===== config.mk =====
export PLATFORM = asap7
export DESIGN_NAME = pc_sequencer
export DESIGN_NICKNAME = d
export VERILOG_FILES = /design/src/rtl/pc_sequencer.sv
export SDC_FILE = /design/constraint.sdc
export NUM_CORES = 1
export LEC_CHECK = 0
export BUFFER_PORTS_ARGS = -buffer_cell BUFx2_ASAP7_75t_R
export CAP_MARGIN = 20
export CORE_ASPECT_RATIO = 0.7
export CORE_UTILIZATION = 45
export CORNER = BC
export CTS_CLUSTER_DIAMETER = 30
export DETAILED_ROUTE_END_ITERATION = 16
export PLACE_DENSITY = 0.64
export REMOVE_ABC_BUFFERS = 1
export SLEW_MARGIN = 20
export SYNTH_ARGS = -nofsm -noshare
export SYNTH_HDL_FRONTEND = slang
export SYNTH_SLANG_ARGS = --single-unit

===== constraint.sdc =====
# times in ps, capacitances in fF
create_clock -name CLK -period 169 [get_ports CLK]
set_input_delay 42.25 -clock CLK [delete_from_list [all_inputs] [get_ports CLK]]
set_output_delay 42.25 -clock CLK [all_outputs]
set_load 0.5 [all_outputs]

===== src/rtl/pc_sequencer.sv =====
`default_nettype none
// ============================================================================
//  Module   : pc_sequencer
//  Purpose  : Program-counter sequencer for the BRISC core. Steps the
//             instruction address once per cycle after program load, with
//             absolute jump, call/return through an internal LIFO
//             return-address stack, stall, and a halt at LAST_ADDR.
//  Ports    : CLK, RST_N (async, active-low)
//             load_done, stall, jump_en, call_en, ret_en, jump_address
//             program_counter, running, halted, stack_level,
//             stack_overflow, stack_underflow (all registered)
//  Revision : 1.0 - initial release
// ============================================================================
module pc_sequencer #(
    parameter int ADDR_W      = 5,
    parameter int STACK_DEPTH = 4,
    parameter int LAST_ADDR   = 2**ADDR_W - 1
) (
    input  logic                             CLK,
    input  logic                             RST_N,
    input  logic                             load_done,
    input  logic                             stall,
    input  logic                             jump_en,
    input  logic                             call_en,
    input  logic                             ret_en,
    input  logic [ADDR_W-1:0]                jump_address,
    output logic [ADDR_W-1:0]                program_counter,
    output logic                             running,
    output logic                             halted,
    output logic [$clog2(STACK_DEPTH+1)-1:0] stack_level,
    output logic                             stack_overflow,
    output logic                             stack_underflow
);

    localparam int                LVL_W       = $clog2(STACK_DEPTH + 1);
    localparam logic [ADDR_W-1:0] c_last_addr = ADDR_W'(LAST_ADDR);
    localparam logic [LVL_W-1:0]  c_depth     = LVL_W'(STACK_DEPTH);

    typedef enum logic [1:0] {
        ST_IDLE = 2'd0,
        ST_RUN  = 2'd1,
        ST_HALT = 2'd2
    } state_t;

    state_t            state_q, state_d;
    logic [ADDR_W-1:0] pc_q, pc_d;
    logic [LVL_W-1:0]  level_q, level_d;
    logic [ADDR_W-1:0] stack_q [STACK_DEPTH];
    logic [ADDR_W-1:0] stack_d [STACK_DEPTH];
    logic              ovf_q, ovf_d;
    logic              unf_q, unf_d;
    logic              running_q, running_d;
    logic              halted_q, halted_d;

    logic [ADDR_W-1:0] pc_inc;
    logic [ADDR_W-1:0] top_entry;

    // Natural wrap of the adder gives the required mod 2**ADDR_W push value.
    assign pc_inc = pc_q + ADDR_W'(1);

    // Top of stack is the entry just below the current fill level.
    always_comb begin
        top_entry = '0;
        for (int i = 0; i < STACK_DEPTH; i++) begin
            if (LVL_W'(i + 1) == level_q) begin
                top_entry = stack_q[i];
            end
        end
    end

    always_comb begin
        state_d = state_q;
        pc_d    = pc_q;
        level_d = level_q;
        stack_d = stack_q;
        ovf_d   = ovf_q;
        unf_d   = unf_q;

        case (state_q)
            ST_IDLE: begin
                pc_d = '0;
                if (load_done) begin
                    state_d = ST_RUN;
                end
            end
            ST_RUN, ST_HALT: begin
                if (!load_done) begin
                    state_d = ST_IDLE;
                    pc_d    = '0;
                    level_d = '0;
                end else if (stall) begin
                    // Freeze everything.
                end else if (ret_en) begin
                    if (level_q != '0) begin
                        pc_d    = top_entry;
                        level_d = level_q - LVL_W'(1);
                        state_d = ST_RUN;
                    end else begin
                        unf_d = 1'b1;
                        // A failed return in HALT leaves the PC parked.
                        if (state_q == ST_RUN) begin
                            pc_d = pc_inc;
                        end
                    end
                end else if (call_en) begin
                    if (level_q < c_depth) begin
                        for (int i = 0; i < STACK_DEPTH; i++) begin
                            if (LVL_W'(i) == level_q) begin
                                stack_d[i] = pc_inc;
                            end
                        end
                        pc_d    = jump_address;
                        level_d = level_q + LVL_W'(1);
                        state_d = ST_RUN;
                    end else begin
                        ovf_d = 1'b1;
                        if (state_q == ST_RUN) begin
                            pc_d = pc_inc;
                        end
                    end
                end else if (jump_en) begin
                    pc_d    = jump_address;
                    state_d = ST_RUN;
                end else if (state_q == ST_RUN) begin
                    if (pc_q == c_last_addr) begin
                        state_d = ST_HALT;
                    end else begin
                        pc_d = pc_inc;
                    end
                end
            end
            default: begin
                state_d = ST_IDLE;
                pc_d    = '0;
                level_d = '0;
            end
        endcase

        running_d = (state_d == ST_RUN);
        halted_d  = (state_d == ST_HALT);
    end

    always_ff @(posedge CLK or negedge RST_N) begin
        if (!RST_N) begin
            state_q   <= ST_IDLE;
            pc_q      <= '0;
            level_q   <= '0;
            stack_q   <= '{default: '0};
            ovf_q     <= 1'b0;
            unf_q     <= 1'b0;
            running_q <= 1'b0;
            halted_q  <= 1'b0;
        end else begin
            state_q   <= state_d;
            pc_q      <= pc_d;
            level_q   <= level_d;
            stack_q   <= stack_d;
            ovf_q     <= ovf_d;
            unf_q     <= unf_d;
            running_q <= running_d;
            halted_q  <= halted_d;
        end
    end

    assign program_counter = pc_q;
    assign running         = running_q;
    assign halted          = halted_q;
    assign stack_level     = level_q;
    assign stack_overflow  = ovf_q;
    assign stack_underflow = unf_q;

endmodule
`default_nettype wire


==> impl_metrics.csv, run 1 <==
group,metric,value,unit
outcome,run_status,"finished, violations left",
outcome,violations,"setup timing",
worst_setup_path,r2r-start,"halted",
clock_network,worstSkewPairLatency,38,ps
power,power.leakage,33.1,nW
worst_setup_path,start_kind,"flop",
placed_design,placed_area,41.7,µm²
placed_design,dp.cells,398,
min_path,holdCritPathClass,"in -> async",
floorplanning,rows,26,
layout,antennaDiodeCount,0,
sta,finClkSkew,3.30,ps
synth,synth_ff_type,"DFFASRHQNx1",
clock_network,ctsHoldBuffers,0,
worst_setup_path,rr_worst_depth,6,
layout,final_cell_mix,"BUFx3 (80), DFFASRHQNx1 (32), TIEHIx1 (32)",
sta,slew-limit-headroom,65.8,%
sta,fin_crit_sh,114,%
floorplanning,io_pins,24,
sta,max_freq,5200,MHz
detailed_routing,dr.pass1.iters,4,
detailed_routing,vias,3128,
synth,syn-instance-count,247,
synth,avgSynthCellArea,0.134,µm²
detailed_routing,wl_per_cell,2.07,µm
placed_design,dp_hpwl,638,µm
worst_setup_path,rr_endpoint,"program_counter[4]",
placed_design,pre_cts_slack,-24.0,ps
clock_network,cts.sinks,32,
sta,min_period,192,ps
synth,yosysWarnings,1,
power,ir_worst_vdd,7.09,mV
run,drv_cap,0,
sta,rsz0062_at_grt,"yes",
worst_setup_path,rrSetupSlack,-23,ps
floorplanning,core-area,71.6,µm²
global_routing,first_global_vias,2660,
floorplanning,die_y,9.17,µm
sta,worst_pin_slew,109,ps
floorplanning,initial_core_util,46.2,%
layout,final_common_cell,"BUFx3",
clock_network,cts_root_buf,"BUFx2",
placed_design,io_buffers,23,
detailed_routing,drtAntennaViolNets,0,
clock_network,cts_buffers,5,
floorplanning,dieWidth,12.2,µm
layout,area_delta_synth_final,45.8,%
detailed_routing,vias_per_cell,7.03,
worst_setup_path,crit_fanout,5,
worst_setup_path,crit_required,194,ps
synth,syn_area,33.1,µm²
worst_setup_path,cp.arrival,217,ps
sta,setup_violations,39,
placed_design,routabilityCongestion,0.580,
layout,fin_cells,445,
global_routing,grt_overflow_total,0,
synth,synthArstFlopShare,100,%
clock_network,cts.clk_slew.worst_paths,24,ps
sta,setup_ws,-23.2,ps
clock_network,cts.htree.levels,2,
detailed_routing,drtIter0Drc,78,
sta,hold_viol_final,0,
worst_setup_path,critical_path_class,"reg -> reg",
global_routing,grt_max_degree,33,
layout,fin_nets,404,
global_routing,grt_first_pass_wirelength,1370,µm
worst_setup_path,cp-end-kind,"flop",
layout,design_area,48.2,µm²
synth,yosysSeqAreaShare,36.7,%
clock_network,cts_tree,"done",
floorplanning,dieArea,112,µm²
power,p_per_area,18000,nW/µm²
synth,synth_seq_cells,32,
layout,drive_above_1_share,52.9,%
synth,ys_types,37,
detailed_routing,drc,0,
clock_network,clockBufferDepth,2,
sta,slew_violations,0,
global_routing,grt_usage,9.72,%
detailed_routing,routed_wl,923,µm
layout,utilization,67.3,%
per-layer routing:
metal  track usage, %  wire length (µm)
M2               26.0               365
M3               16.6               409
M4               3.36               132
M5               1.62                15
M6                  0                 0
M7                  0                 0
area by class of cell:
cell class                 count  area, µm²
tie                           32       1.40
clock inverter                 1     0.0729
clock buffer                   7      0.714
multi-input combinational    177       19.4
tap                           52       1.52
fill                         377       23.4
timing repair buffer         119       11.6
inverter                      25       1.36
sequential                    32       12.1
report_power, final:
group	total [mW]	switching [mW]	internal, mW
logic	0.373	0.166	0.207
registers	0.296	0.0266	0.269
clock network	0.200	0.104	0.0961
total	0.869	0.297	0.572
cell families (layout without fill, tap and decap cells):
group           after synthesis  after routing  share of synthesized area [%]
compound gates               82             82                           27.7
xor+xnor                      8              8                           3.92
other cells                   1             32                          0.132
fa+ha+maj                     1              1                          0.397
simple gates                 85             86                           24.0
flops                        32             32                           36.7
buf+inv                      38            152                           7.18
cell usage after synthesis, types with 2 or more instances:
master,number,area (µm²)
AND4x1,3,0.306
OR3x1,7,0.612
OAI21x1,8,0.933
AND3x1,15,1.31
XNOR2x2,6,0.962
BUFx6f,4,0.583
AOI221x1,2,0.408
OR4x1,3,0.306
AO32x1,7,0.816
AND3x2,2,0.204
AOI211x1,2,0.350
INVx1,23,1.01
AND2x2,13,1.14
DFFASRHQNx1,32,12.1
OA211x2,4,0.467
INVx2,2,0.117
NOR2x1,8,0.700
OR2x2,7,0.612
AO21x1,23,2.01
AO221x1,7,1.02
BUFx2,8,0.583
NAND2x2,2,0.292
NAND2x1,22,1.92
OA21x2,24,2.45
stage by stage:
| step | TNS, ps | total power, mW | hold slack (ps) |
|---|---|---|---|
| CTS | -601 | 0.847 | 19.1 |
| global placement | -400 | 0.616 | 46.0 |
| finish | -635 | 0.869 | 17.5 |
| floorplan | -1053 | 0.507 | 25.3 |
| detailed placement | -443 | 0.617 | 46.0 |
| global route | -771 | 0.892 | 18.4 |
worst max path at each step:
stage / startpoint / end / cells past startpoint
after CTS: halted / program_counter[4] / 6
after floorplan: halted / stack_q[5] / 5
after global placement: program_counter[0] / state_q[0] / 6
final: halted / program_counter[4] / 6
after detailed placement: program_counter[0] / program_counter[2] / 6
after global routing: halted / stack_level[0] / 7
flip-flops by register name, summed over array words and instances, names as in the netlist:
| name | cells |
|---|---|
| state_q | 1 |
| stack_q | 20 |
| program_counter | 5 |
| stack_level | 3 |
| stack_overflow | 1 |
| stack_underflow | 1 |
| halted | 1 |
worst max-delay path, stage by stage (launching register included):
cell and delay [ps]:
DFFASRHQNx1 52, XOR2x1 28, AND3x2 28, AO32x2 28
BUFx6f 15, OR3x1 11, OA21x2 15
what timing repair did:
| action | 4_1_cts | 5_1_grt |
|---|---|---|
| gates cloned | 1 | 1 |
| pin swaps | 22 | 20 |
| hold endpoints to repair | 0 | 0 |
| setup endpoints to repair | 40 | 40 |
| gates resized for setup | 40 | 18 |
| setup buffers | 22 | 15 |
No activity file was read; power rests on OpenSTA's default activity.
==> run 2: changes to the inputs <==
--- a/config.mk
+++ b/config.mk
@@ -10,3 +10,3 @@
 export CORE_ASPECT_RATIO = 0.7
-export CORE_UTILIZATION = 45
+export CORE_UTILIZATION = 54
 export CORNER = BC
@@ -14,3 +14,3 @@
 export DETAILED_ROUTE_END_ITERATION = 16
-export PLACE_DENSITY = 0.64
+export PLACE_DENSITY = 0.74
 export REMOVE_ABC_BUFFERS = 1
==> constraint.sdc (replaced) <==
# times in ps, capacitances in fF
create_clock -name CLK -period 169 [get_ports CLK]
set_input_delay 16.9 -clock CLK [delete_from_list [all_inputs] [get_ports CLK]]
set_output_delay 16.9 -clock CLK [all_outputs]
set_load 0.5 [all_outputs]
==> run 2 against run 1 <==
The run still ends with setup timing unresolved. Via count decreased by 7.7%. Worst hold slack worse by 15 ps. Global-route usage increased by 1.4 points. Cell count down 7.6%. Highest routed layer unchanged. Cell area down 7.7%. Clock power is 9% lower.
==> impl_metrics.csv, run 2 (synthesized netlist as in run 1, its figures left out) <==
group,metric,value,unit
clock_network,cts.clk_slew.worst_paths,24,ps
layout,largest_reg_flops,20,
floorplanning,dieArea,97.1,µm²
floorplanning,io_pins,24,
layout,utilization,77.2,%
detailed_routing,vias,2886,
worst_setup_path,crit_required,197,ps
floorplanning,dieWidth,11.4,µm
sta,fin_crit_sh,113,%
detailed_routing,vias_per_cell,7.02,
layout,top_register,"stack_q",
sta,final.setup.tns,-311,ps
global_routing,grt_overflow_total,0,
detailed_routing,drtAntennaViolNets,0,
layout,area_delta_synth_final,34.6,%
worst_setup_path,start_kind,"flop",
detailed_routing,routed-wl-m4,126,µm
layout,seqCellArea,12.1,µm²
clock_network,cts_root_buf,"BUFx2",
layout,fill_cells,281,
power,p_int,0.523,mW
sta,rsz0062_at_grt,"yes",
detailed_routing,wl_per_cell,2.03,µm
layout,antennaDiodeCount,0,
worst_setup_path,rrSetupSlack,-22,ps
global_routing,grt_max_degree,33,
placed_design,routabilityCongestion,0.567,
global_routing,grt_usage,11.1,%
power,pwr-share-clk,22.5,%
power,switchingPower,0.286,mW
worst_setup_path,critical_path_class,"reg -> reg",
clock_network,cts.htree.levels,2,
power,p_per_area,18200,nW/µm²
sta,min_period,191,ps
detailed_routing,routed_wl,833,µm
sta,hold_viol_final,0,
detailed_routing,drtIter0Drc,39,
sta,slew_violations,0,
sta,setup_ws,-21.9,ps
worst_setup_path,cp.arrival,219,ps
sta,finClkSkew,3.43,ps
floorplanning,initial_core_util,57.4,%
global_routing,first_global_vias,2642,
clock_network,cts.sinks,32,
detailed_routing,drt-m2-wl,305,µm
worst_setup_path,rr_endpoint,"program_counter[3]",
power,ir_worst_vdd,7.80,mV
detailed_routing,dr.pass1.iters,3,
power,pwr-share-seq,36.7,%
min_path,holdCritPathClass,"in -> async",
floorplanning,die_y,8.55,µm
layout,final_cell_mix,"BUFx3 (56), DFFASRHQNx1 (32), TIEHIx1 (32)",
worst_setup_path,cp-end-kind,"flop",
sta,max_freq,5240,MHz
layout,fin_nets,376,
global_routing,grt_first_pass_wirelength,1310,µm
sta,slew-limit-headroom,64.8,%
layout,final_common_cell,"BUFx3",
clock_network,clockBufferDepth,2,
run,drv_cap,0,
layout,multi_input_area,19.5,µm²
sta,worst_pin_slew,112,ps
layout,drive_above_1_share,48.2,%
floorplanning,core-area,57.7,µm²
power,p_comb_share,40.8,%
placed_design,dp_hpwl,605,µm
clock_network,cts_tree,"done",
sta,setup_violations,31,
detailed_routing,wl_m3,375,µm
outcome,violations,"setup timing",
clock_network,worstSkewPairLatency,38,ps
placed_design,io_buffers,23,
detailed_routing,drc,0,
power,finalPower,0.808,mW
worst_setup_path,crit_fanout,5,
power,swShare,35.3,%
outcome,run_status,"finished, violations left",
floorplanning,rows,23,
worst_setup_path,r2r-start,"halted",
worst_setup_path,rr_worst_depth,6,
power,power.leakage,28.8,nW
clock_network,cts_buffers,5,
-- run 2: changes by cell type in the layout (fill, tap and decap cells not counted), moves of 2 or more --
| cell | change |
|---|---|
| AND3x1 | -2 |
| BUFx2 | +10 |
| BUFx3 | -24 |
| BUFx6f | -13 |
| INVx1 | +6 |
| INVx2 | -2 |
| INVx3 | -3 |
-- run 2: per-layer routing --
layer  track usage [%]  vias to the layer above  part of all wire, %
M1                   -                     1072                    -
M2                26.7                     1550                   37
M3                21.0                      239                   45
M4                4.37                       25                   15
M5                2.38                        0                  2.9
M6                   0                        0                    0
M7                   0                        -                    0
-- run 2: timing repair --
| action | 4_1_cts | 5_1_grt |
|---|---|---|
| hold buffers | 2 | 0 |
| setup endpoints to repair | 32 | 32 |
| resized for setup | 21 | 7 |
| pin swaps | 25 | 16 |
| gates cloned | 0 | 1 |
| setup buffers | 16 | 2 |
| hold endpoints to repair | 33 | 0 |
-- run 2: per-stage QoR --
step	setup slack (ps)	cell area (µm²)	instances	hold slack [ps]
final	-21.9	44.5	411	2.40
after global placement	-19.4	40.6	383	37.6
after floorplan	-46.5	33.2	265	-0.00350
after global routing	-24.2	44.5	411	3.52
after CTS	-19.1	44.0	408	4.81
after detailed placement	-20.1	40.6	383	37.6
-- run 2: how the worst max path moves through the flow --
stage / startpoint / slack [ps] / end
2_1_floorplan: halted / -47 / stack_q[5]
3_3_place_gp: state_q[0] / -19 / program_counter[3]
3_5_place_dp: state_q[0] / -20 / stack_level[1]
4_1_cts: halted / -19 / program_counter[3]
5_1_grt: halted / -24 / program_counter[3]
6_report: halted / -22 / program_counter[3]
-- run 2: power groups by stage --
stage	sequential (mW)	clock, mW	combinational [mW]
finish	0.297	0.182	0.330
global route	0.299	0.190	0.342
CTS	0.296	0.182	0.323
detailed placement	0.304	0	0.298
global placement	0.303	0	0.297
floorplan	0.311	0	0.195
-- run 2: final cells by class --
cell class                      count  share of cell area [%]
Multi-Input combinational cell    177                    43.8
Tie cell                           32                    3.14
Clock inverter                      1                   0.196
Clock buffer                        7                    1.38
Inverter                           25                    2.65
Sequential cell                    32                    27.2
Timing Repair Buffer               91                    18.5
Tap cell                           46                    3.01
-- run 2: critical path: stages (launching register included) --
cell,delay (ps)
DFFASRHQNx1,50
XOR2x1,26
AND3x2,23
AO32x2,33
BUFx3,18
NAND2x1,7
OA31x2,22
==> run 3: changes to the inputs <==
Settings changed: REMOVE_ABC_BUFFERS 1 to default.
==> run 3 against run 2 <==
Combinational power fell by 2%. Highest routed layer unchanged. Cell count fell by 0.49%. Cell area fell by 0.23%. Global-route usage fell by 0.53 points. Sequential share of layout area rose by 0.063 points. Critical path type unchanged. Worst setup slack improved by 1.9 ps. Critical path depth did not move. Clock-buffer cell count rose by 1. Die area did not move. The run still ends with setup timing unresolved. Clock power rose by 35%.
==> impl_metrics.csv, run 3 (synthesized netlist as in run 1, its figures left out) <==
group,metric,value,unit
detailed_routing,dr.pass1.iters,4,
floorplanning,initial_core_util,57.4,%
floorplanning,dieWidth,11.4,µm
run,drv_cap,0,
outcome,run_status,"finished, violations left",
floorplanning,core-area,57.7,µm²
sta,hold_viol_final,0,
layout,largest_reg_flops,20,
sta,max_freq,5290,MHz
sta,min_period,189,ps
layout,top_register,"stack_q",
outcome,violations,"setup timing",
power,power.leakage,28.8,nW
clock_network,cts_root_buf,"BUFx2",
layout,antennaDiodeCount,0,
worst_setup_path,cpPeakStageDelay,48,ps
layout,fin_nets,374,
global_routing,grt_max_degree,33,
layout,drive_above_1_share,47.7,%
worst_setup_path,critical_path_class,"reg -> reg",
placed_design,io_buffers,23,
detailed_routing,vias,2890,
floorplanning,dieArea,97.1,µm²
floorplanning,rows,23,
sta,final.setup.tns,-464,ps
detailed_routing,drtIter0Drc,66,
sta,worst_pin_slew,103,ps
detailed_routing,routed-wl-m4,131,µm
sta,fin_crit_sh,112,%
worst_setup_path,crit_start,"state_q[0]",
layout,area_delta_synth_final,34.3,%
worst_setup_path,cp-end-kind,"flop",
clock_network,clockBufferDepth,2,
layout,final_common_cell,"BUFx3",
clock_network,worstSkewPairLatency,39,ps
detailed_routing,vias_per_cell,7.07,
power,p_per_area,19500,nW/µm²
global_routing,grt_overflow_total,0,
detailed_routing,wl_per_cell,1.99,µm
layout,fill_cells,297,
floorplanning,io_pins,24,
global_routing,grt_usage,10.6,%
placed_design,dp_hpwl,593,µm
power,ir_worst_vdd,7.76,mV
layout,final_cell_mix,"BUFx3 (53), DFFASRHQNx1 (32), TIEHIx1 (32)",
worst_setup_path,crit_required,194,ps
clock_network,cts.sinks,32,
clock_network,cts.clk_slew.worst_paths,24,ps
worst_setup_path,path_delay_family,"simple AND/OR/NAND/NOR gates",
layout,seqCellArea,12.1,µm²
detailed_routing,drtAntennaViolNets,0,
clock_network,cts_tree,"done",
min_path,holdCritPathClass,"in -> async",
sta,slew_violations,0,
floorplanning,die_y,8.55,µm
worst_setup_path,cp_cell_sequence,"XOR2x2 -> AND5x2 -> BUFx6f -> NAND2x2 -> NAND2x1 -> OA21x2",
global_routing,grt_first_pass_wirelength,1260,µm
detailed_routing,drc,0,
detailed_routing,drt-m2-wl,290,µm
sta,rsz0062_at_grt,"yes",
worst_setup_path,crit_fanout,6,
worst_setup_path,cp.arrival,214,ps
worst_setup_path,start_kind,"flop",
global_routing,first_global_vias,2592,
detailed_routing,wl_m3,365,µm
worst_setup_path,rrSetupSlack,-20,ps
sta,setup_violations,29,
sta,slew-limit-headroom,67.7,%
clock_network,cts_buffers,5,
worst_setup_path,crit_slowest_cell,"DFFASRHQNx1",
worst_setup_path,r2r-start,"state_q[0]",
clock_network,cts.htree.levels,2,
sta,finClkSkew,3.61,ps
worst_setup_path,critPathBufInv,1,
layout,multi_input_area,19.3,µm²
detailed_routing,routed_wl,812,µm
power,finalPower,0.868,mW
placed_design,routabilityCongestion,0.604,
sta,setup_ws,-20.0,ps
==> run 3: cell types whose count changed in the layout (fill, tap and decap cells not counted) <==
cell    before  now
INVx4        2    0
INVx1       22   21
BUFx12       0    2
AND2x4       0    1
AND3x4       4    2
AND2x2      13   12
XOR2x2       1    2
XOR2x1       1    0
AND3x1      10   13
BUFx3       56   53
AND3x2       3    2
INVx2        1    3
==> run 3: where the power goes <==
group / internal (mW) / leakage [nW] / switching [mW]
clock network: 0.146 / 0.826 / 0.100
logic: 0.172 / 24.4 / 0.153
registers: 0.269 / 3.65 / 0.0284
total: 0.587 / 28.8 / 0.281
==> run 3: stage by stage <==
| stage | util (%) | cell area (µm²) | worst slack, ps | instances | hold WS [ps] |
|---|---|---|---|---|---|
| CTS | 76.3 | 44.0 | -17.6 | 406 | 4.53 |
| floorplan | - | 34.6 | -22.3 | 278 | -0.00350 |
| finish | 77.0 | 44.4 | -20.0 | 409 | 2.70 |
| global placement | 70.1 | 40.4 | -16.4 | 380 | 37.7 |
| global route | 77.0 | 44.4 | -22.2 | 409 | 2.82 |
| detailed placement | 70.1 | 40.4 | -18.1 | 380 | 38.1 |
==> run 3: final timing paths <==
path | endpoint | depth (start not counted)
min in group CLK | state_q[0] | 3
worst max register to register | stack_q[19] | 6
worst min register to register | stack_overflow | 2
worst min-delay path | stack_q[4] | 2
max in group asynchronous | program_counter[3] | 2
worst max-delay path | stack_q[19] | 6
==> run 3: worst register-to-register path, stage by stage (launching register included) <==
cell         delay [ps]
DFFASRHQNx1          48
XOR2x2               37
AND5x2               33
BUFx6f               19
NAND2x2              12
NAND2x1              10
OA21x2               17
==> run 3: area by class of cell <==
cell class	instances	share of cell area [%]
Multi-Input combinational cell	177	43.5
Tie cell	32	3.15
Inverter	25	2.63
Tap cell	46	3.02
Clock buffer	8	2.26
Timing Repair Buffer	89	18.1
Sequential cell	32	27.3
==> run 3: layer usage <==
metal | GRT usage, % | up-vias | share of wire [%]
M7 | 0 | - | 0
M6 | 0 | 0 | 0
M5 | 2.38 | 0 | 2.8
M4 | 3.48 | 31 | 16
M3 | 19.4 | 256 | 45
M2 | 26.7 | 1534 | 36
M1 | - | 1069 | -
==> run 3: repair_timing <==
item                                    in CTS  in global routing
setup buffers                               15                  3
endpoints found under the hold margin       33                  0
pin swaps                                   20                  7
gates cloned                                 1                  0
hold buffers                                 2                  0
endpoints found under the setup margin      32                 33
gates resized for setup                     20                  3
